## src/rtl/decoder_3_to_8.sv

```systemverilog
// Registered 3-to-8 one-hot (or one-cold) decoder with enable and sticky coverage mask.
// Latency: 1 cycle from sampled en/in to out/out_valid; seen_mask updates on the same edge.
// Backpressure: none; accepts a new code every cycle, outputs are plain registers.
module decoder_3_to_8 #(
  parameter bit ACTIVE_LOW_OUT = 1'b0
) (
  input  logic       clk,
  input  logic       rst_n,
  input  logic       en,
  input  logic [2:0] in,
  input  logic       clr_seen,
  output logic [7:0] out,
  output logic       out_valid,
  output logic [7:0] seen_mask
);

  localparam logic [7:0] IDLE = ACTIVE_LOW_OUT ? 8'hFF : 8'h00;

  logic [7:0] onehot;
  logic [7:0] out_nxt;
  logic [7:0] seen_nxt;

  always_comb begin
    onehot   = 8'd1 << in;
    out_nxt  = IDLE;
    seen_nxt = seen_mask;
    if (en) begin
      out_nxt = ACTIVE_LOW_OUT ? ~onehot : onehot;
    end
    // A clear in the same cycle as a decode keeps only the current code.
    if (clr_seen) begin
      seen_nxt = en ? onehot : 8'h00;
    end else if (en) begin
      seen_nxt = seen_mask | onehot;
    end
  end

  always_ff @(posedge clk) begin
    if (!rst_n) begin
      out       <= IDLE;
      out_valid <= 1'b0;
      seen_mask <= 8'h00;
    end else begin
      out       <= out_nxt;
      out_valid <= en;
      seen_mask <= seen_nxt;
    end
  end

endmodule

```

## config.mk

```make
export PLATFORM = asap7
export DESIGN_NAME = decoder_3_to_8
export DESIGN_NICKNAME = d
export VERILOG_FILES = /design/src/rtl/decoder_3_to_8.sv
export SDC_FILE = /design/constraint.sdc
export NUM_CORES = 1
export LEC_CHECK = 0
export BUFFER_PORTS_ARGS = -buffer_cell BUFx2_ASAP7_75t_R
export CORE_MARGIN = 1
export CORE_UTILIZATION = 31
export CORNER = BC
export CTS_BUF_LIST = BUFx2_ASAP7_75t_R BUFx4_ASAP7_75t_R BUFx8_ASAP7_75t_R
export DETAILED_ROUTE_END_ITERATION = 6
export GPL_TIMING_DRIVEN = 0
export HOLD_SLACK_MARGIN = 10.0
export MAX_ROUTING_LAYER = M5
export PLACE_DENSITY = 0.61
export SKIP_CTS_REPAIR_TIMING = 1
export SLEW_MARGIN = 20
export SYNTH_ARGS = -nofsm -noshare
export SYNTH_HDL_FRONTEND = slang
export SYNTH_SLANG_ARGS = --single-unit
```

## constraint.sdc

```tcl
# times in ps, capacitances in fF
create_clock -name clk -period 105 [get_ports clk]
set_input_delay 31.5 -clock clk [delete_from_list [all_inputs] [get_ports clk]]
set_output_delay 31.5 -clock clk [all_outputs]
set_load 1 [all_outputs]
```

## Word-level counts from Yosys, hierarchy flattened

Index checks and enable logic that the tools add are counted.

| word-level totals | value |
|---|---|
| register bits after elaboration | 17 |

| operators by class | value |
|---|---|
| shift operators | 1 |
| multiplexer cells | 3 |
| bitwise gates (word level) | 1 |
| reductions and logical operators | 1 |

Operators with widths:

| kind | number |
|---|---|
| 8-bit 2-to-1 mux | 3 |
| 8-bit bitwise OR | 1 |
| 1-bit by 3-bit left shift with 8-bit output (first input constant) | 1 |
| 2-bit nonzero test | 1 |

## Longest topological paths before layout

Gate-level depths: netlist (run 1).

| logic depth | value |
|---|---|
| depth in word-level cells | 4 |
| gate-level depth with buffers | 4 |
| depth with buffers taken out | 3 |

## Least setup slack after synthesis (run 1)

OpenSTA, ideal clock, no wires.

| timing path | value |
|---|---|
| kind | input-to-reg |
| start | input rst_n |
| end | register seen_mask[6] |
| library setup time | 15.0 ps |
| data arrival time | 88.5 ps |
| data required time | 90.0 ps |
| setup slack | 1.4 ps |
| cell stages on the path | 3 |
| path buffers | 0 |
| path through | AND3x2 AND3x2 AO21x2 |

RTL lines:

| item | line | text |
|---|---|---|
| start, declared | 8 | `input logic rst_n,` |
| end signal, assigned | 46 | `seen_mask <= seen_nxt;` |
| end, declared | 14 | `output logic [7:0] seen_mask` |

## Final worst setup path (run 1)

| timing path | value |
|---|---|
| start | register seen_mask[4] |
| end | output seen_mask[4] |

No word-level cell between the ends.

==> implementation parameters, run 1 <==
Parameter                              Value

Run status
  Outcome ... finished with violations
  Violations in the final reports ... setup timing

Global route
  Global-route wire length before repair ... 208 um
  Global route overflow ... 0
  Total Routing Usage GR ... 4.398%
  Number of global-route vias before repair ... 537
  Maximum number of pins on one net before global-route repair ... 10

Detailed routing
  Starting DRC count in detailed routing ... 21
  Number of detailed-routing iterations run before antenna repair ... 2
  Detailed-route wire length per cell ... 1.032 um
  Total wirelength of the detailed-routed design ... 128 um
  Number of vias per cell ... 4.460
  Vias post-DR ... 553
  # DRC ... 0
  Antenna viol nets, final ... 0

Placed design
  Placed Cells incl. Taps ... 118
  I/O Buffers ... 22
  Routability cong. ... 0.5192
  Dpl hpwl ... 101.7 um

STA
  Number of max-slew violations in the final report ... 0
  Ratio of final minimum period to clock period ... 118.1%
  Slew at the pin with the worst max-slew slack ... 37.06 ps
  Highest achievable clock rate ... 8.067 GHz
  RSZ-0062 raised after global routing ... true
  Slew margin rel. ... 88.42%
  Final min period ... 124.0 ps
  Worst setup margin ... -18.96 ps
  Hold Worst Slack ... 12.71 ps
  Number of failing hold endpoints at the final stage ... 0
  Post-Route Skew ... 0 ps
  Setup TNS ... -280.6 ps
  Number of failing setup endpoints in the final timing report ... 17

Synth
  Synth unique cells ... 13
  Sequential cell area fraction in the yosys report ... 61.04%
  Most common cell in the synthesized netlist ... INVx1_ASAP7_75t_R
  Proportion of synthesized flip-flops having asynchronous set or reset ... 0%
  Synthesized instance count ... 60
  Synthesis-stage register bit count ... 17
  Synth area leaders ... DFFHQNx1_ASAP7_75t_R, INVx1_ASAP7_75t_R, AO32x1_ASAP7_75t_R
  Primary FF master, synth ... DFFHQNx1_ASAP7_75t_R
  Total standard cell area after synthesis ... 8.121 um^2
  Number of nets produced by synthesis ... 67
  Post-Synthesis Mean Instance Area ... 0.1354 um^2
  Synth area leader ... DFFHQNx1_ASAP7_75t_R
  Fraction of synthesized cell area taken by the top area cell type ... 61.04%
  Synthesis Warnings ... 1
  Commonest cells in the netlist ... INVx1_ASAP7_75t_R, DFFHQNx1_ASAP7_75t_R, AO32x1_ASAP7_75t_R

Cells and area
  Share of layout cells above drive strength 1 ... 44.32%
  Multi-input gate area in the final layout ... 2.143 um^2
  Number of standard cells in the final layout excluding fillers ... 124
  Area Growth Syn to Fin ... 41.47%
  Final antenna diode count ... 0
  Final cell utilization of the core ... 46.57%
  Net count of the finished layout ... 96
  Fill count ... 135
  Flip-flop and latch area ... 4.957 um^2

Clock tree
  Cell at the root of the clock tree ... BUFx2_ASAP7_75t_R
  Total number of clock tree sinks ... 17
  Maximum clock path buffer count ... 2
  Later-pin clock latency in the skew report ... 32 ps
  Number of levels in the clock H-tree ... 1
  Total clock buffers created by CTS ... 3
  CTS clock-pin slew for the worst setup and hold paths ... 21 ps
  Clock tree from TritonCTS ... done

Critical path
  Arrival time of the worst setup path ... 92 ps
  Critical path class ... flip-flop to primary output
  Required time at the endpoint of the critical path ... 74 ps
  Category of the worst setup path launch point ... flip-flop
  Critical path capture point type ... primary output
  Biggest fanout along the worst timing path ... 2

Floorplan
  Total number of placement rows ... 18
  Initial Util ... 32.92%
  I/O pin count ... 24
  Die Height ... 7.118 um
  DIE WIDTH ... 7.118 um
  Core area ... 24.67 um^2
  Die Footprint ... 50.67 um^2

Pwr
  VDD IR max ... 0.009754 V
  Total power divided by cell area ... 35810 mW/mm^2
  LEAKAGE ... 7.103 nW

Min path
  Hold WC Path Type ... input port to flip-flop

Flow run
  Max-cap check violation count ... 0
==> worst max-delay path: stages (launching register included) <==
cell                  delay (ps)
DFFHQNx1_ASAP7_75t_R          38
INVx1_ASAP7_75t_R              9
BUFx3_ASAP7_75t_R             14
==> cell usage in the layout, fill, tap and decap left out <==
cell type             netlist  layout
INVx1_ASAP7_75t_R          20      20
BUFx3_ASAP7_75t_R           1      20
DFFHQNx1_ASAP7_75t_R       17      17
BUFx2_ASAP7_75t_R           0       9
AO32x1_ASAP7_75t_R          4       4
AND3x1_ASAP7_75t_R          3       3
AND2x2_ASAP7_75t_R          3       3
AND3x2_ASAP7_75t_R          3       3
NOR2x1_ASAP7_75t_R          2       2
AO21x2_ASAP7_75t_R          2       2
AO21x1_ASAP7_75t_R          2       2
INVx2_ASAP7_75t_R           1       1
NAND2x1_ASAP7_75t_R         1       1
AND3x4_ASAP7_75t_R          1       1
==> metrics by stage <==
stage	power, W	setup WS (ps)	instance area [um^2]
after floorplan	0.0002795	1.429	8.121
after global placement	0.0002943	-15.24	10.77
after detailed placement	0.0002945	-15.29	10.77
after CTS	0.0004114	-20.31	11.07
after global routing	0.0004232	-22.92	11.49
final	0.0004114	-18.96	11.49
==> registers in the layout (all words and copies together), names as in the netlist <==
signal,count
seen_mask,8
out_valid,1
out,8
==> worst paths after layout <==
| kind | startpoint | endpoint | slack [ps] | depth (start not counted) |
|---|---|---|---|---|
| max | seen_mask[4]$_SDFFE_PN0P_ | seen_mask[4] | -19 | 2 |
| min | in[1] | out[3]$_SDFF_PN0_ | 13 | 2 |
| min reg2reg | seen_mask[1]$_SDFFE_PN0P_ | seen_mask[1]$_SDFFE_PN0P_ | 44 | 2 |
| max reg2reg | seen_mask[6]$_SDFFE_PN0P_ | seen_mask[6]$_SDFFE_PN0P_ | 27 | 3 |
==> where the power goes <==
group / internal (W) / switching (W) / total [W] / leakage, nW
Combinational: 0.0000186 / 0.0000185 / 0.0000371 / 4.14
Sequential: 0.000249 / 0.00000151 / 0.000251 / 2.79
Clock: 0.0000509 / 0.0000727 / 0.000124 / 0.174
Total: 0.000319 / 0.0000927 / 0.000411 / 7.10
==> layout make-up <==
| type | instances | area share, % |
|---|---|---|
| Buffer | 1 | 0.7614 |
| Tap cell | 36 | 9.137 |
| Inverter | 21 | 8.122 |
| Sequential cell | 17 | 43.15 |
| Clock buffer | 4 | 2.538 |
| Timing Repair Buffer | 24 | 17.64 |
| Multi-Input combinational cell | 21 | 18.65 |
==> logic make-up (layout without fill, tap and decap cells) <==
kind of cell | after synthesis | in the layout | share of synthesized area (%)
buffers and inverters | 22 | 50 | 12.57
AOI/OAI and AO/OA | 8 | 8 | 10.41
and+or+nand+nor | 13 | 13 | 15.98
DFF | 17 | 17 | 61.04
==> metal layers <==
layer	share of wire [%]	track usage (%)	routed length, um	vias up
M7	0	-	0	-
M6	0	-	0	0
M5	8.6	2.730	11	0
M4	8.6	2.087	11	12
M3	39	5.535	50	39
M2	43	6.577	55	266
M1	-	-	-	236
No activity file was read; power rests on OpenSTA's default activity.
==> run 2: changes to the inputs <==
--- a/config.mk
+++ b/config.mk
@@ -7,14 +7,14 @@
 export LEC_CHECK = 0
 export BUFFER_PORTS_ARGS = -buffer_cell BUFx2_ASAP7_75t_R
 export CORE_MARGIN = 1
-export CORE_UTILIZATION = 31
+export CORE_UTILIZATION = 40
 export CORNER = BC
 export CTS_BUF_LIST = BUFx2_ASAP7_75t_R BUFx4_ASAP7_75t_R BUFx8_ASAP7_75t_R
 export DETAILED_ROUTE_END_ITERATION = 6
 export GPL_TIMING_DRIVEN = 0
 export HOLD_SLACK_MARGIN = 10.0
 export MAX_ROUTING_LAYER = M5
-export PLACE_DENSITY = 0.61
+export PLACE_DENSITY = 0.74
 export SKIP_CTS_REPAIR_TIMING = 1
 export SLEW_MARGIN = 20
 export SYNTH_ARGS = -nofsm -noshare
==> run 2 against run 1 <==
- fmax is 0.94% lower
- via count is 1.1% higher
- sequential power hardly changed
- critical endpoint is now seen_mask[5]
- sequential share of layout area is 0.44 points higher
- the run still ends with setup timing unresolved
- clock-buffer cell count stayed put
- routed wire length is 1.6% higher
- final area is 1.0% lower
- register-to-register slack hardly changed
- first-iteration DRC count is 90% lower
==> implementation parameters, run 2 (synthesis results as in run 1) <==
Parameter                              Value

Run status
  Outcome ... finished with violations
  Violations in the final reports ... setup timing

Cells and area
  Share of layout cells above drive strength 1 ... 44.32% (unchanged)
  Post-route design area ... 11.37 um^2 (-1.0%)
  Fill count ... 104 (-23%)
  Final antenna diode count ... 0 (unchanged)
  Largest registers ... out x8, seen_mask x8, out_valid x1
  Most frequent cells in the layout ... INVx1_ASAP7_75t_R, BUFx3_ASAP7_75t_R, DFFHQNx1_ASAP7_75t_R
  Net count of the finished layout ... 96 (unchanged)
  Area Growth Syn to Fin ... 40.04%

Detailed routing
  Antenna viol nets, final ... 0 (unchanged)
  # DRC ... 0 (unchanged)
  Number of detailed-routing iterations run before antenna repair ... 2 (unchanged)
  Total wirelength of the detailed-routed design ... 130 um (+1.6%)
  Detailed-route wire length per cell ... 1.083 um (+4.9%)
  Vias post-DR ... 559 (+1.1%)
  Number of vias per cell ... 4.658 (+4.5%)
  Starting DRC count in detailed routing ... 2 (-90%)

Critical path
  Arrival time of the worst setup path ... 94 ps (about the same)
  Critical path class ... flip-flop to primary output
  Critical path capture point type ... primary output
  Flop-to-flop setup slack ... 27 ps (about the same)
  Worst setup startpoint ... seen_mask[5]$_SDFFE_PN0P_
  Startpoint of the lowest-slack register-to-register path ... seen_mask[5]$_SDFFE_PN0P_
  Biggest fanout along the worst timing path ... 2 (unchanged)
  Required time at the endpoint of the critical path ... 74 ps (about the same)
  FF-to-FF End ... seen_mask[5]$_SDFFE_PN0P_
  Register-to-Register Path Depth ... 3 (unchanged)
  Category of the worst setup path launch point ... flip-flop

STA
  Slew at the pin with the worst max-slew slack ... 36.14 ps (-0.9178 ps)
  Final min period ... 125.1 ps (+1.179 ps)
  RSZ-0062 raised after global routing ... true
  Post-Route Skew ... 0 ps (unchanged)
  Highest achievable clock rate ... 7.991 GHz (-0.94%)
  Slew margin rel. ... 88.71% (+0.29 points)
  Worst setup margin ... -20.14 ps (-1.179 ps)
  Number of failing setup endpoints in the final timing report ... 17 (unchanged)
  Number of max-slew violations in the final report ... 0 (unchanged)
  Hold Worst Slack ... 12.09 ps (-0.6146 ps)
  Number of failing hold endpoints at the final stage ... 0 (unchanged)
  Ratio of final minimum period to clock period ... 119.2% (+1.1 points)

Floorplan
  Initial Util ... 42.45% (+9.5 points)
  Total number of placement rows ... 16 (-2)
  DIE WIDTH ... 6.505 um (-8.6%)
  Die Footprint ... 42.32 um^2 (-16%)
  I/O pin count ... 24 (unchanged)
  Core area ... 19.13 um^2 (-22%)
  Die Height ... 6.505 um (-8.6%)

Min path
  Hold WC Path Type ... input port to flip-flop
  Hold Crit Endpoint ... out[3]$_SDFF_PN0_
  Hold path depth ... 2 (unchanged)
  Hold path startpoint ... in[1]

Placed design
  I/O Buffers ... 22 (unchanged)
  Routability cong. ... 0.5436 (+4.7%)
  Dpl hpwl ... 101.8 um (about the same)
  Area after detailed placement ... 10.66 um^2 (-1.1%)

Pwr
  Total power divided by cell area ... 36310 mW/mm^2 (+1.4%)
  LEAKAGE ... 7.103 nW (unchanged)
  VDD IR max ... 0.007491 V (-23%)

Clock tree
  Total clock buffers created by CTS ... 3 (unchanged)
  Clock tree from TritonCTS ... done
  Cell at the root of the clock tree ... BUFx2_ASAP7_75t_R
  CTS clock-pin slew for the worst setup and hold paths ... 21 ps (about the same)
  Total number of clock tree sinks ... 17 (unchanged)
  Maximum clock path buffer count ... 2 (unchanged)
  Later-pin clock latency in the skew report ... 32 ps (about the same)
  Number of levels in the clock H-tree ... 1 (unchanged)

Global route
  Number of global-route vias before repair ... 540 (+0.56%)
  Total Routing Usage GR ... 5.209% (+0.81 points)
  Global-route wire length before repair ... 205 um (-1.4%)
  Global route overflow ... 0 (unchanged)
  Maximum number of pins on one net before global-route repair ... 10 (unchanged)

Flow run
  Max-cap check violation count ... 0 (unchanged)
[run 2: metal layers]
metal	track usage, %	share of wire, %	routed length (um)
M7	-	0	0
M6	-	0	0
M5	3.996	7.7	10
M4	2.300	6.9	9
M3	6.611	46	60
M2	7.246	38	49
[run 2: how the worst max path moves through the flow]
| stage | endpoint | slack, ps | cells after the start |
|---|---|---|---|
| 2_1_floorplan | seen_mask[6]$_SDFFE_PN0P_ | 1 | 3 |
| 3_3_place_gp | seen_mask[6]$_SDFFE_PN0P_ | -15 | 4 |
| 3_5_place_dp | seen_mask[6]$_SDFFE_PN0P_ | -15 | 4 |
| 4_1_cts | seen_mask[7] | -21 | 2 |
| 5_1_grt | seen_mask[5] | -24 | 2 |
| 6_report | seen_mask[5] | -20 | 2 |
[run 2: worst max-delay path, stage by stage, from the launching register on]
cell,delay (ps)
DFFHQNx1_ASAP7_75t_R,39
INVx1_ASAP7_75t_R,9
BUFx3_ASAP7_75t_R,14
[run 2: final cells by class]
class                      instances  area, um^2  area share, %
buffer                             1     0.08748         0.7692
clock buffer                       4      0.2916          2.564
inverter                          21      0.9331          8.205
multi-input combinational         21       2.143          18.85
sequential                        17       4.957          43.59
tap                               32      0.9331          8.205
timing repair buffer              24       2.027          17.82
[run 2: power by group]
| group | internal (W) | total, W | switching (W) | leakage [nW] |
|---|---|---|---|---|
| clock network | 0.0000509 | 0.000125 | 0.0000743 | 0.174 |
| registers | 0.000249 | 0.000251 | 0.00000156 | 2.79 |
| logic | 0.0000186 | 0.0000371 | 0.0000185 | 4.14 |
[run 2: per-stage QoR]
stage | setup TNS, ps | util (%) | worst slack, ps | cells | total power [W]
after floorplan | 0 | - | 1.429 | 60 | 0.0002795
after global placement | -114.8 | 55.72 | -14.97 | 114 | 0.0002942
after detailed placement | -126.2 | 55.72 | -15.23 | 114 | 0.0002945
after CTS | -308.7 | 57.24 | -20.75 | 118 | 0.0004099
after global routing | -364.4 | 59.45 | -24.07 | 120 | 0.0004245
final | -293.6 | 59.45 | -20.14 | 120 | 0.0004130
==> run 3: changes to the inputs <==
--- a/config.mk
+++ b/config.mk
@@ -14,7 +14,8 @@
 export GPL_TIMING_DRIVEN = 0
 export HOLD_SLACK_MARGIN = 10.0
 export MAX_ROUTING_LAYER = M5
-export PLACE_DENSITY = 0.74
+export PLACE_DENSITY = 0.67
+export SETUP_SLACK_MARGIN = 15.0
 export SKIP_CTS_REPAIR_TIMING = 1
 export SLEW_MARGIN = 20
 export SYNTH_ARGS = -nofsm -noshare
==> run 3 against run 2 <==
- the run still ends with setup timing unresolved
- critical endpoint is now seen_mask[4]
- cell count grew 1.7%
- sequential share of layout area shrank 1.9 points
- hold slack gained 1.7 ps
- routed wire length shrank 3.1%
- final area grew 4.5%
==> implementation parameters, run 3 (synthesis results as in run 1) <==
Parameter                              Value

Clock tree
  Maximum clock path buffer count ... 2 (unchanged)
  CTS clock-pin slew for the worst setup and hold paths ... 21 ps (about the same)
  Cell at the root of the clock tree ... BUFx2_ASAP7_75t_R
  Number of levels in the clock H-tree ... 1 (unchanged)
  Total number of clock tree sinks ... 17 (unchanged)
  Clock tree from TritonCTS ... done
  Later-pin clock latency in the skew report ... 32 ps (about the same)
  Total clock buffers created by CTS ... 3 (unchanged)

Placed design
  I/O Buffers ... 22 (unchanged)
  Area after detailed placement ... 11.01 um^2 (+3.3%)
  Placed Cells incl. Taps ... 114 (unchanged)
  Dpl hpwl ... 100.7 um (-1.1%)
  Routability cong. ... 0.5075 (-6.6%)

Cells and area
  Net count of the finished layout ... 98 (+2.1%)
  Share of layout cells above drive strength 1 ... 48.89% (+4.6 points)
  Fill count ... 104 (unchanged)
  Largest registers ... out x8, seen_mask x8, out_valid x1
  Flip-flop and latch area ... 4.957 um^2 (unchanged)
  Area Growth Syn to Fin ... 46.32%
  Most frequent cells in the layout ... INVx1_ASAP7_75t_R, BUFx3_ASAP7_75t_R, DFFHQNx1_ASAP7_75t_R
  Number of standard cells in the final layout excluding fillers ... 122 (+1.7%)
  Multi-input gate area in the final layout ... 2.420 um^2 (+13%)
  Final antenna diode count ... 0 (unchanged)
  Post-route design area ... 11.88 um^2 (+4.5%)
  Final cell utilization of the core ... 62.12% (+2.7 points)

Pwr
  Total power ... 0.0004184 W (+1.3%)
  Cell-internal power ... 0.0003218 W (+0.99%)
  Part of the power in registers ... 59.9% (-0.8 points)
  Switching part of the total power ... 23.07% (+0.24 points)
  Total power divided by cell area ... 35210 mW/mm^2 (-3.0%)
  VDD IR max ... 0.007648 V (+2.1%)
  Clock network power share ... 29.8% (-0.5 points)
  LEAKAGE ... 7.564 nW (+6.5%)
  Share of power burned in combinational logic ... 10.3% (+1.3 points)
  Net Switching ... 0.00009650 W (+2.4%)

Detailed routing
  Detailed-route wire length per cell ... 1.033 um (-4.7%)
  M2 layer wirelength in the final routing ... 48 um (-2.0%)
  Vias post-DR ... 543 (-2.9%)
  M3 layer wire length in the routed design ... 57 um (-5.0%)
  Highest metal used ... M5
  # DRC ... 0 (unchanged)
  Starting DRC count in detailed routing ... 11 (+9)
  Number of vias per cell ... 4.451 (-4.5%)
  Antenna viol nets, final ... 0 (unchanged)
  Total wirelength of the detailed-routed design ... 126 um (-3.1%)
  M4 WL post-DR ... 9 um (unchanged)
  Number of detailed-routing iterations run before antenna repair ... 2 (unchanged)

Global route
  Global route overflow ... 0 (unchanged)
  Maximum number of pins on one net before global-route repair ... 10 (unchanged)
  Total Routing Usage GR ... 5.048% (-0.16 points)
  Global-route wire length before repair ... 202 um (-1.5%)
  Number of global-route vias before repair ... 529 (-2.0%)

STA
  RSZ-0062 raised after global routing ... true
  Worst setup margin ... -19.04 ps (+1.099 ps)
  Final min period ... 124.0 ps (-1.100 ps)
  Ratio of final minimum period to clock period ... 118.1% (-1.0 points)
  Slew margin rel. ... 91.35% (+2.6 points)
  Slew at the pin with the worst max-slew slack ... 27.67 ps (-8.472 ps)
  Number of failing hold endpoints at the final stage ... 0 (unchanged)
  Post-Route Skew ... 0 ps (unchanged)
  Number of max-slew violations in the final report ... 0 (unchanged)
  Highest achievable clock rate ... 8.062 GHz (+0.89%)
  Number of failing setup endpoints in the final timing report ... 17 (unchanged)
  Hold Worst Slack ... 13.76 ps (+1.668 ps)

Floorplan
  Initial Util ... 42.45% (unchanged)
  Die Footprint ... 42.32 um^2 (unchanged)
  DIE WIDTH ... 6.505 um (unchanged)
  Die Height ... 6.505 um (unchanged)
  I/O pin count ... 24 (unchanged)
  Core area ... 19.13 um^2 (unchanged)
  Total number of placement rows ... 16 (unchanged)

Critical path
  Largest delay contributor family on the critical path ... flip-flops
  Critical path capture point type ... primary output
  Arrival time of the worst setup path ... 93 ps (about the same)
  CP Cell Sequence ... INVx1, BUFx3
  Critical path class ... flip-flop to primary output
  Crit path buf inv count ... 2 (unchanged)
  Delay contributed by the slowest stage of the critical path ... 38 ps (about the same)
  Biggest fanout along the worst timing path ... 2 (unchanged)
  Category of the worst setup path launch point ... flip-flop
  Slowest cell on crit path ... DFFHQNx1_ASAP7_75t_R
  Required time at the endpoint of the critical path ... 74 ps (about the same)

Run status
  Outcome ... finished with violations
  Violations in the final reports ... setup timing

Flow run
  Max-cap check violation count ... 0 (unchanged)

Min path
  Hold WC Path Type ... input port to flip-flop
## run 3: cell types whose count changed in the layout (fill, tap and decap cells not counted), sizes merged
| cell | previous run | this run |
|---|---|---|
| BUF | 29 | 31 |
## run 3: layout make-up
class / count / area share [%]
clock buffer: 4 / 2.454
sequential: 17 / 41.72
tap: 32 / 7.853
buffer: 1 / 1.227
timing repair buffer: 26 / 18.40
inverter: 21 / 7.975
multi-input combinational: 21 / 20.37
## run 3: final timing paths
kind | from | to | slack, ps | cells after the start
setup / recovery | seen_mask[4]$_SDFFE_PN0P_ | seen_mask[4] | -19 | 2
hold / removal | rst_n | out_valid$_SDFF_PN0_ | 14 | 3
setup reg to reg | seen_mask[6]$_SDFFE_PN0P_ | seen_mask[6]$_SDFFE_PN0P_ | 27 | 3
hold reg to reg | seen_mask[0]$_SDFFE_PN0P_ | seen_mask[0]$_SDFFE_PN0P_ | 44 | 2
## run 3: per-stage QoR
step,setup TNS [ps],worst slack (ps)
after floorplan,0,5.293
after global placement,-65.61,-14.16
after detailed placement,-70.80,-14.63
after CTS,-309.9,-20.92
after global routing,-338.1,-22.36
final,-285.5,-19.04
## run 3: power groups by stage
stage | sequential, W | combinational [W] | clock (W)
floorplan | 0.000260 | 0.0000222 | 0
global placement | 0.000260 | 0.0000385 | 0
detailed placement | 0.000260 | 0.0000388 | 0
CTS | 0.000251 | 0.0000389 | 0.000127
global route | 0.000251 | 0.0000452 | 0.000132
finish | 0.000251 | 0.0000431 | 0.000125
## run 3: routing by layer
metal,track usage (%),up-vias
M1,-,240
M3,7.219,29
M6,-,0
M2,6.600,256
M7,-,-
M4,2.300,18
M5,3.176,0
## run 3: worst reg2reg max path, stage by stage (launching register included)
cell                  delay (ps)
DFFHQNx1_ASAP7_75t_R          36
INVx1_ASAP7_75t_R             10
BUFx3_ASAP7_75t_R             13
AO21x2_ASAP7_75t_R            14
